`src/rtl/seg_scan_pkg.sv`:
```
// Shared types and defaults for the 7-segment scan controller.
// Optional feature macro: LEADING_ZERO_BLANK_EN (used in seg_scan_ctrl).
package seg_scan_pkg;

   typedef enum logic [1:0] {
      ST_IDLE  = 2'd0,
      ST_BLANK = 2'd1,
      ST_DRIVE = 2'd2
   } seg_state_e;

   localparam int DEF_NUM_DIGITS   = 4;
   localparam int DEF_DWELL_CYCLES = 1000;
   localparam int DEF_BLANK_CYCLES = 16;

   // Nibble idx of a packed hex value (digit 0 in bits [3:0]).
   function automatic logic [3:0] get_digit(input logic [31:0] val, input logic [31:0] idx);
      logic [31:0] sh;
      sh = val >> (32'd4 * idx);
      return sh[3:0];
   endfunction

endpackage

```
`src/rtl/seg_phase_timer.sv`:
```
// Phase counter: counts up from zero, flags when the programmed terminal count is reached.
module seg_phase_timer #(
   parameter int W = 4
) (
   input  logic         clk,
   input  logic         rst_n,
   input  logic         clr,
   input  logic [W-1:0] tc,
   output logic         done
);

   logic [W-1:0] cnt_q, cnt_d;

   always_comb begin
      cnt_d = clr ? '0 : cnt_q + 1'b1;
   end

   always_ff @(posedge clk) begin
      if (!rst_n) cnt_q <= '0;
      else        cnt_q <= cnt_d;
   end

   assign done = (cnt_q == tc);

endmodule

```
`src/rtl/seg_scan_ctrl.sv`:
```
// Time-multiplexed scan controller for a common-anode 7-segment display.
// Define LEADING_ZERO_BLANK_EN to keep leading-zero digits dark.
//
// state    | meaning
// ST_IDLE  | scan stopped, anodes off, frame boundary every cycle
// ST_BLANK | anodes off ahead of digit idx (anti-ghosting gap)
// ST_DRIVE | anode idx lit with its nibble on digit_code
module seg_scan_ctrl
   import seg_scan_pkg::*;
#(
   parameter int NUM_DIGITS   = DEF_NUM_DIGITS,
   parameter int DWELL_CYCLES = DEF_DWELL_CYCLES,
   parameter int BLANK_CYCLES = DEF_BLANK_CYCLES
) (
   input  logic                    clk,
   input  logic                    rst_n,
   input  logic                    en,
   input  logic                    wr_valid,
   output logic                    wr_ready,
   input  logic [4*NUM_DIGITS-1:0] wr_data,
   output logic [3:0]              digit_code,
   output logic [NUM_DIGITS-1:0]   an_n,
   output logic                    frame_done
);

   localparam int DW    = 4 * NUM_DIGITS;
   localparam int IDX_W = $clog2(NUM_DIGITS);
   localparam int MAXC  = (DWELL_CYCLES > BLANK_CYCLES) ? DWELL_CYCLES : BLANK_CYCLES;
   localparam int CNT_W = $clog2(MAXC + 1);
   localparam logic [CNT_W-1:0] DWELL_TC = CNT_W'(DWELL_CYCLES - 1);
   localparam logic [CNT_W-1:0] BLANK_TC = CNT_W'(BLANK_CYCLES - 1);
   localparam logic [IDX_W-1:0] LAST_IDX = IDX_W'(NUM_DIGITS - 1);

   seg_state_e            state_q, state_d;
   logic [IDX_W-1:0]      idx_q, idx_d;
   logic [DW-1:0]         active_q, active_d;
   logic [DW-1:0]         pending_q, pending_d;
   logic                  pend_full_q, pend_full_d;
   logic [NUM_DIGITS-1:0] an_n_q, an_n_d;
   logic [3:0]            digit_code_q, digit_code_d;
   logic                  frame_done_q, frame_done_d;

   logic                  boundary;
   logic                  lit;
   logic [31:0]           act_ext;
   logic                  tmr_clr;
   logic                  tmr_done;
   logic [CNT_W-1:0]      tmr_tc;

   seg_phase_timer #(.W(CNT_W)) u_timer (
      .clk   (clk),
      .rst_n (rst_n),
      .clr   (tmr_clr),
      .tc    (tmr_tc),
      .done  (tmr_done)
   );

   always_comb begin
      state_d      = state_q;
      idx_d        = idx_q;
      active_d     = active_q;
      pending_d    = pending_q;
      pend_full_d  = pend_full_q;
      frame_done_d = 1'b0;
      boundary     = 1'b0;
      tmr_tc       = (state_q == ST_DRIVE) ? DWELL_TC : BLANK_TC;

      case (state_q)
         ST_IDLE: begin
            idx_d    = '0;
            boundary = 1'b1;
            if (en) state_d = ST_BLANK;
         end
         ST_BLANK: begin
            if (tmr_done) state_d = ST_DRIVE;
         end
         ST_DRIVE: begin
            if (tmr_done) begin
               state_d = ST_BLANK;
               if (idx_q == LAST_IDX) begin
                  idx_d        = '0;
                  boundary     = 1'b1;
                  frame_done_d = 1'b1;
               end else begin
                  idx_d = idx_q + 1'b1;
               end
            end
         end
         default: state_d = ST_IDLE;
      endcase

      // Dropping enable abandons the frame without a frame_done.
      if (!en) begin
         state_d      = ST_IDLE;
         idx_d        = '0;
         frame_done_d = 1'b0;
      end

      // wr_ready is low whenever a transfer can happen, so these never collide.
      if (boundary && pend_full_q) begin
         active_d    = pending_q;
         pend_full_d = 1'b0;
      end
      if (wr_valid && !pend_full_q) begin
         pending_d   = wr_data;
         pend_full_d = 1'b1;
      end

      tmr_clr = (state_d != state_q) || (state_q == ST_IDLE);

      // Outputs are registered from next-state values so they line up with state_q.
      act_ext = 32'(active_d);
`ifdef LEADING_ZERO_BLANK_EN
      lit = (idx_d == '0) || ((act_ext >> (32'd4 * 32'(idx_d))) != 32'd0);
`else
      lit = 1'b1;
`endif
      digit_code_d = 4'h0;
      an_n_d       = '1;
      if (state_d != ST_IDLE) digit_code_d = get_digit(act_ext, 32'(idx_d));
      if (state_d == ST_DRIVE && lit) an_n_d = ~(NUM_DIGITS'(1) << idx_d);
   end

   always_ff @(posedge clk) begin
      if (!rst_n) begin
         state_q      <= ST_IDLE;
         idx_q        <= '0;
         active_q     <= '0;
         pending_q    <= '0;
         pend_full_q  <= 1'b0;
         an_n_q       <= '1;
         digit_code_q <= 4'h0;
         frame_done_q <= 1'b0;
      end else begin
         state_q      <= state_d;
         idx_q        <= idx_d;
         active_q     <= active_d;
         pending_q    <= pending_d;
         pend_full_q  <= pend_full_d;
         an_n_q       <= an_n_d;
         digit_code_q <= digit_code_d;
         frame_done_q <= frame_done_d;
      end
   end

   assign wr_ready   = ~pend_full_q;
   assign an_n       = an_n_q;
   assign digit_code = digit_code_q;
   assign frame_done = frame_done_q;

endmodule
```
`config.mk`:
```
export PLATFORM = asap7
export DESIGN_NAME = seg_scan_ctrl
export DESIGN_NICKNAME = d
export VERILOG_FILES = /design/src/rtl/seg_scan_pkg.sv /design/src/rtl/seg_phase_timer.sv /design/src/rtl/seg_scan_ctrl.sv
export SDC_FILE = /design/constraint.sdc
export NUM_CORES = 1
export LEC_CHECK = 0
export BUFFER_PORTS_ARGS = -buffer_cell BUFx3_ASAP7_75t_R
export CAP_MARGIN = 20
export CORE_MARGIN = 1
export CORE_UTILIZATION = 55
export CORNER = TC
export DETAILED_ROUTE_END_ITERATION = 10
export PLACE_DENSITY = 0.87
export SYNTH_ARGS = -nofsm -noshare
export SYNTH_HDL_FRONTEND = slang
export SYNTH_HIERARCHICAL = 1
export SYNTH_MINIMUM_KEEP_SIZE = 0
export SYNTH_SLANG_ARGS = --single-unit
```
`constraint.sdc`:
```
# times in ps, capacitances in fF
create_clock -name clk -period 1100 [get_ports clk]
set_input_delay 165 -clock clk [delete_from_list [all_inputs] [get_ports clk]]
set_output_delay 165 -clock clk [all_outputs]
set_load 1 [all_outputs]
```
==> impl_results.md, run 1 <==
* Max Slew Vio Count at 0
* Highest fanout seen on the critical path at 17
* Crit start category: register
* Status: complete, no violations
* Via count at 2231
* Via density at 6.47
* Async set-reset flop share out of synthesis at 0%
* Vias in the first global route at 2130
* Syn Inst Count at 260
* Hold Crit Class: reg2reg
* Ant. Diodes at 0
* Clk buf depth at 2
* Worst clock skew at 6.58 ps
* Boundary Pins at 30
* Worst skew pair latency at 60 ps
* Synthesis-to-finish area growth at 10.4%
* Register area share after synthesis at 44.8%
* Yosys Warn Count at 33
* Storage cell area at 16.3 um^2
* CTS tree: built
* Worst rel slew slack at 19.5%
* Share of layout cells above drive strength 1 at 37.6%
* Tot GR Track Use at 7.16%
* Drt first pass iters at 3
* Die Wd at 10.1 um
* Syn avg cell area at 0.140 um^2
* Initial core utilization at 57.4%
* 1st-iter DRT viols at 52
* Critical Path AT at 543 ps
* TritonCTS buffer count at 5
* Critical Path RT at 1150 ps
* Std-Cell Rows at 29
* Fin crit share at 44.9%
* CP Capture Type: register
* Port Buf Inserts at 29
* Avg WL per Cell at 1.62 um
* Clock period minus worst slack at 494 ps
* Die area at 103 um^2
* WHS at 63.3 ps
* Area occupied by multi-input gates at 18.0 um^2
* Cells resized by post-CTS repair at 0
* H-tree Lvls at 2
* Largest net degree at the start of global routing at 42
* LEAKAGE at 35.7 nW
* Max-capacitance violation count at 0
* Postcts setup bufs at 0
* Setup violations, final at 0
* Clock sinks at 56
* Main flop type after synthesis: DFFHQNx1
* Core ar. at 63.4 um^2
* Setup TNS at 0 ps
* Pwr/cell area at 2670 nW/um^2
* Post-CTS Hold Fix Bufs at 0
* First-pass GRT wire length at 941 um
* Distinct cells, synth at 31
* DRT Wirelength at 558 um
* Post-Syn Area at 36.4 um^2
* Clock Pin Slew Worst Setup and Hold Paths at 51 ps
* Flops & latches, synth at 56
* CTS root buf: BUFx2
* Worst Tran Pin Value at 258 ps
* GRT Residual Overflow at 0
* Final Hold Violating Endpoints at 0
* Layout Nets at 306
* Fmax at 2030 MHz
* Fillers at 318
* Routability cong. at 0.539
* RSZ-0062 raised after global routing: no
* Worst Setup Path Type: reg2reg
* Detail Route Antenna Nets at 0
* Remaining DRCs at 0
* Die Ht at 10.1 um
* Peak supply drop at 0.742 mV
* Hpwl dp at 410 um
==> final timing paths <==
| kind | from | endpoint | slack [ps] | cells after the start |
|---|---|---|---|---|
| worst max register to register | state_q[0] | digit_code[0] | 606 | 10 |
| worst min register to register | active_q[11] | active_q[11] | 63 | 2 |
| worst max-delay path | state_q[0] | digit_code[0] | 606 | 10 |
| worst min-delay path | active_q[11] | active_q[11] | 63 | 2 |
==> synthesized netlist by cell type (2+ instances only) <==
library cell   n  area [um^2]
DFFHQNx1      56         16.3
AND2x2        12         1.05
AO22x2         4        0.583
AO21x1         3        0.262
AOI22x1        2        0.292
AOI21x1        8        0.933
AND2x4         4        0.583
XOR2x2        12         1.92
OR5x1          2        0.233
OA21x2        11         1.12
OA211x2       18         2.10
AND3x1        27         2.36
OR4x1          2        0.204
OR3x1          8        0.700
NAND2x1       40         3.50
AO33x2         3        0.437
BUFx2          8        0.583
AND4x1         4        0.408
OR2x2          2        0.175
BUFx6f         4        0.583
INVx1         19        0.831
OAI21x1        2        0.233
==> cell type report <==
class / instances / share of cell area, %
tap: 58 / 4.21
clock inverter: 2 / 0.471
sequential: 56 / 40.6
multi-input combinational: 170 / 44.7
clock buffer: 6 / 1.09
inverter: 20 / 2.21
timing repair buffer: 29 / 6.31
tie: 4 / 0.435
==> cells by family (layout without fill, tap and decap cells) <==
kind of cell,after synthesis,count (layout),synth area share (%)
AOI/OAI and AO/OA,53,53,17.3
other,2,4,0.240
xor gates and xnor gates,13,13,5.72
and+or+nand+nor,104,104,26.3
buffers and inverters,32,57,5.64
DFF,56,56,44.8
==> placed cells by master (no fill, tap or decap), types with 4 or more instances in the layout <==
cell type,instances
AND2x2,12
AO22x2,4
INVx1,19
OA211x2,18
OR3x1,8
DFFHQNx1,56
XOR2x2,12
BUFx3,29
NAND2x1,40
AND4x1,4
AND2x4,4
OA21x2,11
BUFx2,6
AND3x1,27
AOI21x1,8
==> metrics by stage <==
step	cell area (um^2)	setup WS (ps)	cells	utilization, %	total power [W]
global route	40.2	587	345	63.4	0.000110
CTS	40.2	610	345	63.4	0.000108
detailed placement	39.6	616	337	62.4	0.0000842
finish	40.2	606	345	63.4	0.000107
floorplan	36.5	673	262	-	0.0000813
global placement	39.6	628	337	62.4	0.0000841
==> power breakdown <==
part / total [W] / switching, W / internal, W
Sequential: 0.0000661 / 0.00000224 / 0.0000639
Clock: 0.0000259 / 0.0000192 / 0.00000664
Combinational: 0.0000154 / 0.00000718 / 0.00000825
Total: 0.000107 / 0.0000287 / 0.0000788
==> flip-flops by register name, indices dropped and copies added (netlist names) <==
register       cells
an_n               4
active_q          16
pend_full_q        1
digit_code         4
frame_done         1
idx_q              2
state_q            2
pending_q         16
u_timer/cnt_q     10
==> routing by layer <==
layer | vias to the layer above | global-route usage, % | part of all wire (%) | wire length (um)
M1 | 937 | - | - | -
M5 | 0 | 2.28 | 2.3 | 13
M4 | 13 | 3.04 | 9.7 | 54
M3 | 101 | 12.9 | 44 | 246
M6 | 0 | 0 | 0 | 0
M7 | - | 0 | 0 | 0
M2 | 1180 | 16.9 | 44 | 244
==> worst max-delay path, cell delays in order, from the launching register on <==
cell and delay [ps]:
DFFHQNx1 91, NAND2x1 39, INVx1 36, XOR2x2 43, AND4x1 30, AND4x1 55, AO31x2 50, NAND2x2 47
NAND2x1 29, AO33x2 34, AO22x2 23
Power figures use the tool's default switching activity.
==> run 2, diff against run 1 <==
--- a/config.mk
+++ b/config.mk
@@ -8,10 +8,10 @@
 export BUFFER_PORTS_ARGS = -buffer_cell BUFx3_ASAP7_75t_R
 export CAP_MARGIN = 20
 export CORE_MARGIN = 1
-export CORE_UTILIZATION = 55
+export CORE_UTILIZATION = 53
 export CORNER = TC
 export DETAILED_ROUTE_END_ITERATION = 10
-export PLACE_DENSITY = 0.87
+export PLACE_DENSITY = 0.88
 export SYNTH_ARGS = -nofsm -noshare
 export SYNTH_HDL_FRONTEND = slang
 export SYNTH_HIERARCHICAL = 1
==> constraint.sdc (replaced) <==
# times in ps, capacitances in fF
create_clock -name clk -period 416 [get_ports clk]
set_input_delay 62.4 -clock clk [delete_from_list [all_inputs] [get_ports clk]]
set_output_delay 62.4 -clock clk [all_outputs]
set_load 1 [all_outputs]
==> run 2 against run 1 <==
Clock-buffer cell count rose by 1. Clock power rose to 3.8 times the previous value. First-iteration DRC count fell by 31%. Non-clock buffer count rose by 11. Core utilization fell by 0.79 points. Flip-flop and latch count did not move. Setup slack got worse by 600 ps. Combinational power rose to 2.8 times the previous value. Via count rose by 4.7%.
==> impl_results.md, run 2 (synthesis results as in run 1) <==
* Status: complete, no violations
* 1st-iter DRT viols at 36
* Die Ht at 10.3 um
* Die area at 106 um^2
* Placed Cells at 345
* Share of layout cells above drive strength 1 at 41.3%
* First-pass GRT wire length at 949 um
* Tot GR Track Use at 6.63%
* Core ar. at 66.9 um^2
* Layout Nets at 317
* Worst skew pair latency at 60 ps
* Boundary Pins at 30
* Most frequent cells in the layout: DFFHQNx1 (56), NAND2x1 (39), BUFx3 (38), AND3x1 (27), OA211x2 (18)
* Avg WL per Cell at 1.59 um
* Worst rel slew slack at 54.2%
* Hpwl dp at 413 um
* Final cell count without fillers at 358
* Port Buf Inserts at 29
* Vias in the first global route at 2165
* GRT Residual Overflow at 0
* Detail Route Antenna Nets at 0
* WHS at 17.9 ps
* Clock sinks at 56
* Max Slew Vio Count at 0
* Highest fanout seen on the critical path at 6
* Drt first pass iters at 4
* Hold path depth at 2
* Routability cong. at 0.530
* Hold Crit Class: in2reg
* Synthesis-to-finish area growth at 15.0%
* CTS tree: built
* Top Registers: active_q: 16 flops, pending_q: 16 flops, u_timer/cnt_q: 10 flops
* Max-capacitance violation count at 0
* Worst clock skew at 6.86 ps
* Setup violations, final at 0
* Final Hold Violating Endpoints at 0
* Peak supply drop at 2.46 mV
* Std-Cell Rows at 30
* DRT Wirelength at 570 um
* Die Wd at 10.3 um
* Clock Pin Slew Worst Setup and Hold Paths at 48 ps
* LEAKAGE at 39.0 nW
* Clk buf depth at 2
* Fmax at 2450 MHz
* Remaining DRCs at 0
* Fin crit share at 98.3%
* Via density at 6.52
* Ant. Diodes at 0
* CP Capture Type: register
* Critical Path AT at 458 ps
* Worst Setup Path Type: reg2reg
* H-tree Lvls at 2
* Crit start category: register
* TritonCTS buffer count at 5
* Via count at 2335
* Commonest non-fill, non-tap cell in the layout: DFFHQNx1
* Worst Tran Pin Value at 146 ps
* Critical Path RT at 465 ps
* CTS root buf: BUFx2
* Initial core utilization at 54.4%
* RSZ-0062 raised after global routing: no
* Register-to-Register Path Depth at 12
* Power Total at 0.000315 W
* Largest net degree at the start of global routing at 42
* Clock period minus worst slack at 409 ps
* Pwr/cell area at 7510 nW/um^2
* Final Util at 62.6%
## run 2: cell types whose count changed in the layout (fill, tap and decap cells not counted), moves of 2 or more
cell    previous run  this run
BUFx6f             0         2
INVx2              1         3
BUFx3             29        38
INVx1             19        17
## run 2: area by class of cell
type                       instances  area [um^2]
inverter                          20        0.919
clock buffer                       7         1.01
timing repair buffer              40         3.62
clock inverter                     1       0.0729
sequential                        56         16.3
fill                             332         25.0
multi-input combinational        170         18.0
tap                               60         1.75
tie                                4        0.175
## run 2: metal layers
| metal | wire (um) | track usage [%] | vias to the layer above |
|---|---|---|---|
| M7 | 0 | 0 | - |
| M6 | 0 | 0 | 0 |
| M5 | 14 | 2.30 | 0 |
| M4 | 44 | 2.17 | 14 |
| M3 | 258 | 12.0 | 97 |
| M2 | 252 | 16.0 | 1265 |
| M1 | - | - | 959 |
## run 2: path summary, 6_finish.rpt
path | startpoint | to | slack (ps)
worst max-delay path | state_q[1] | digit_code[2] | 7
worst min-delay path | en | state_q[0] | 18
worst max register to register | state_q[1] | digit_code[2] | 7
worst min register to register | active_q[10] | active_q[10] | 63
## run 2: critical path, cell delays in order, from the launching register on
cell,delay [ps]
DFFHQNx1,68
INVx2,17
NAND2x2,18
INVx2,20
XOR2x2,38
AND4x1,30
AND4x2,45
BUFx3,27
INVx1,8
OR4x1,44
AOI21x1,24
AO33x2,36
AO22x2,23
## run 2: repair_timing
action | in CTS | in global routing
hold buffers | 0 | 0
pin swaps | 1 | 0
gates resized for setup | 1 | 1
endpoints found under the setup margin | 4 | 3
setup buffers | 2 | 3
## run 2: where the power goes
| group | switching (W) | leakage, nW | internal, W | total, W |
|---|---|---|---|---|
| clock network | 0.0000505 | 1.44 | 0.0000472 | 0.0000978 |
| logic | 0.0000198 | 25.1 | 0.0000227 | 0.0000426 |
| registers | 0.00000541 | 12.5 | 0.000169 | 0.000174 |
| total | 0.0000758 | 39.0 | 0.000239 | 0.000315 |
## run 2: through the flow
step | TNS [ps] | setup WS (ps) | instance area (um^2)
after floorplan | 0 | 5.20 | 36.6
after global placement | 0 | 8.48 | 40.2
after detailed placement | -13.6 | -5.14 | 40.2
after CTS | 0 | 1.03 | 41.6
after global routing | 0 | 0.867 | 41.9
final | 0 | 7.09 | 41.9
==> run 3, diff against run 2 <==
--- a/config.mk
+++ b/config.mk
@@ -5,13 +5,13 @@
 export SDC_FILE = /design/constraint.sdc
 export NUM_CORES = 1
 export LEC_CHECK = 0
-export BUFFER_PORTS_ARGS = -buffer_cell BUFx3_ASAP7_75t_R
 export CAP_MARGIN = 20
 export CORE_MARGIN = 1
-export CORE_UTILIZATION = 53
+export CORE_UTILIZATION = 55
 export CORNER = TC
 export DETAILED_ROUTE_END_ITERATION = 10
-export PLACE_DENSITY = 0.88
+export DONT_BUFFER_PORTS = 1
+export PLACE_DENSITY = 0.86
 export SYNTH_ARGS = -nofsm -noshare
 export SYNTH_HDL_FRONTEND = slang
 export SYNTH_HIERARCHICAL = 1
==> run 3 against run 2 <==
Die area shrank 2.9%. Sequential power about the same. Register-to-register slack improved by 2 ps.
==> impl_results.md, run 3 (synthesis results as in run 1) <==
* Critical Path AT at 468 ps
* Critical Path RT at 478 ps
* CTS tree: built
* Ant. Diodes at 0
* Hold path depth at 1
* Worst Setup Path Type: reg2reg
* Setup violations, final at 0
* Core ar. at 63.4 um^2
* Worst rel slew slack at 66.7%
* Std-Cell Rows at 29
* Detail Route Antenna Nets at 0
* Crit start category: register
* Most frequent cells in the layout: DFFHQNx1 (56), NAND2x1 (40), AND3x1 (27), OA211x2 (18), INVx1 (17)
* Worst clock skew at 7.43 ps
* GRT Residual Overflow at 0
* Synthesis-to-finish area growth at 7.60%
* Fin area at 39.2 um^2
* CP most frequent cell: INVx2
* Initial core utilization at 57.4%
* Remaining DRCs at 0
* WHS Endpoint: idx_q[0]
* Die Ht at 10.1 um
* Share of layout cells above drive strength 1 at 35.1%
* R2r setup slk at 10 ps
* Die area at 103 um^2
* Postcts setup bufs at 0
* Vias in the first global route at 2036
* CP Capture Type: register
* Clock sinks at 56
* Hpwl dp at 395 um
* Clk buf depth at 2
* Routability cong. at 0.533
* CP max-delay cell: DFFHQNx1
* Final Util at 61.8%
* R2r endpoint: digit_code[1]
* Pwr/cell area at 7680 nW/um^2
* Max Slew Vio Count at 0
* Drt first pass iters at 4
* Clock period minus worst slack at 406 ps
* Port Buf Inserts at 0
* Clock Pin Slew Worst Setup and Hold Paths at 48 ps
* Highest fanout seen on the critical path at 9
* Avg WL per Cell at 1.69 um
* Final Hold Violating Endpoints at 0
* Worst r2r src: state_q[1]
* Top Registers: active_q: 16 flops, pending_q: 16 flops, u_timer/cnt_q: 10 flops
* CTS root buf: BUFx2
* TritonCTS buffer count at 5
* Crit-path max cell delay at 67 ps
* Top delay family on crit path: simple AND/OR/NAND/NOR gates
* Peak supply drop at 2.18 mV
* Layout Nets at 290
* Crit-path cells: INVx2, NAND2x1, INVx2, XOR2x2, AND4x1, AND4x2, AO31x2, BUFx3, AND3x1, AOI21x1, OA21x2, AO22x2
* Die Wd at 10.1 um
* Register-to-Register Path Depth at 12
* First-pass GRT wire length at 922 um
* Via density at 6.73
* 1st-iter DRT viols at 39
* Fmax at 2460 MHz
* Worst Tran Pin Value at 106 ps
* Max-capacitance violation count at 0
* Status: complete, no violations
* Placed Instance Area at 37.7 um^2
* Fin crit share at 97.7%
* H-tree Lvls at 2
* Hold_sp: rst_n
* Via count at 2213
* Commonest non-fill, non-tap cell in the layout: DFFHQNx1
* Tot GR Track Use at 6.94%
* Crit path buf inv count at 3
* DRT Wirelength at 555 um
* Boundary Pins at 30
* Hold Crit Class: in2reg
* Worst skew pair latency at 59 ps
* Largest net degree at the start of global routing at 33
* LEAKAGE at 34.4 nW
-- run 3: cell types whose count changed in the layout (fill, tap and decap cells not counted) --
cell,delta
BUFx3,-31
NAND2x1,+1
BUFx10,-1
BUFx6f,-2
BUFx4f,+1
BUFx2,+6
INVx3,-1
-- run 3: layout make-up --
| class | instances | area, um^2 |
|---|---|---|
| Fill cell | 308 | 24.2 |
| Sequential cell | 56 | 16.3 |
| Multi-Input combinational cell | 171 | 18.1 |
| Clock buffer | 8 | 0.991 |
| Tap cell | 58 | 1.69 |
| Tie cell | 4 | 0.175 |
| Timing Repair Buffer | 12 | 0.977 |
| Inverter | 20 | 0.919 |
-- run 3: worst max-delay path by stage --
| stage | start | to | slack, ps | cells past startpoint |
|---|---|---|---|---|
| floorplan | state_q[1] | digit_code[1] | 5 | 13 |
| finish | state_q[1] | digit_code[1] | 10 | 12 |
| CTS | state_q[1] | digit_code[3] | 3 | 11 |
| global route | state_q[1] | digit_code[2] | -0.8 | 12 |
| global placement | state_q[1] | digit_code[2] | 7 | 11 |
| detailed placement | state_q[1] | digit_code[2] | -0.01 | 11 |
-- run 3: repair_timing --
action / 4_1_cts / 5_1_grt
pin swaps: 1 / 0
cloned: 1 / 0
hold buffers: 3 / 2
gates resized for setup: 0 / 2
hold endpoints to repair: 11 / 1
setup endpoints to repair: 4 / 4
-- run 3: stage by stage --
step	total power, W	setup WS [ps]	hold WS [ps]	TNS [ps]	instances
global route	0.000308	-0.830	1.17	-1.73	329
finish	0.000301	9.51	5.01	0	329
CTS	0.000301	2.98	0.755	0	327
floorplan	0.000215	5.20	62.4	0	262
global placement	0.000215	6.92	63.5	0	315
detailed placement	0.000216	-0.0139	64.2	-0.0139	315
-- run 3: worst register-to-register path, stage by stage, from the launching register on --
cell	delay, ps
DFFHQNx1	67
INVx2	14
NAND2x1	17
INVx2	20
XOR2x2	38
AND4x1	31
AND4x2	50
AO31x2	45
BUFx3	33
AND3x1	29
AOI21x1	13
OA21x2	27
AO22x2	26
-- run 3: power breakdown --
part / leakage (nW) / internal [W] / switching [W]
sequential: 12.5 / 0.000169 / 0.00000546
combinational: 20.7 / 0.0000182 / 0.0000176
clock: 1.26 / 0.0000428 / 0.0000480
-- run 3: per-layer routing --
metal / GRT usage (%) / wire, um
M2: 16.8 / 233
M3: 12.7 / 251
M4: 2.84 / 58
M5: 1.61 / 11
M6: 0 / 0
M7: 0 / 0
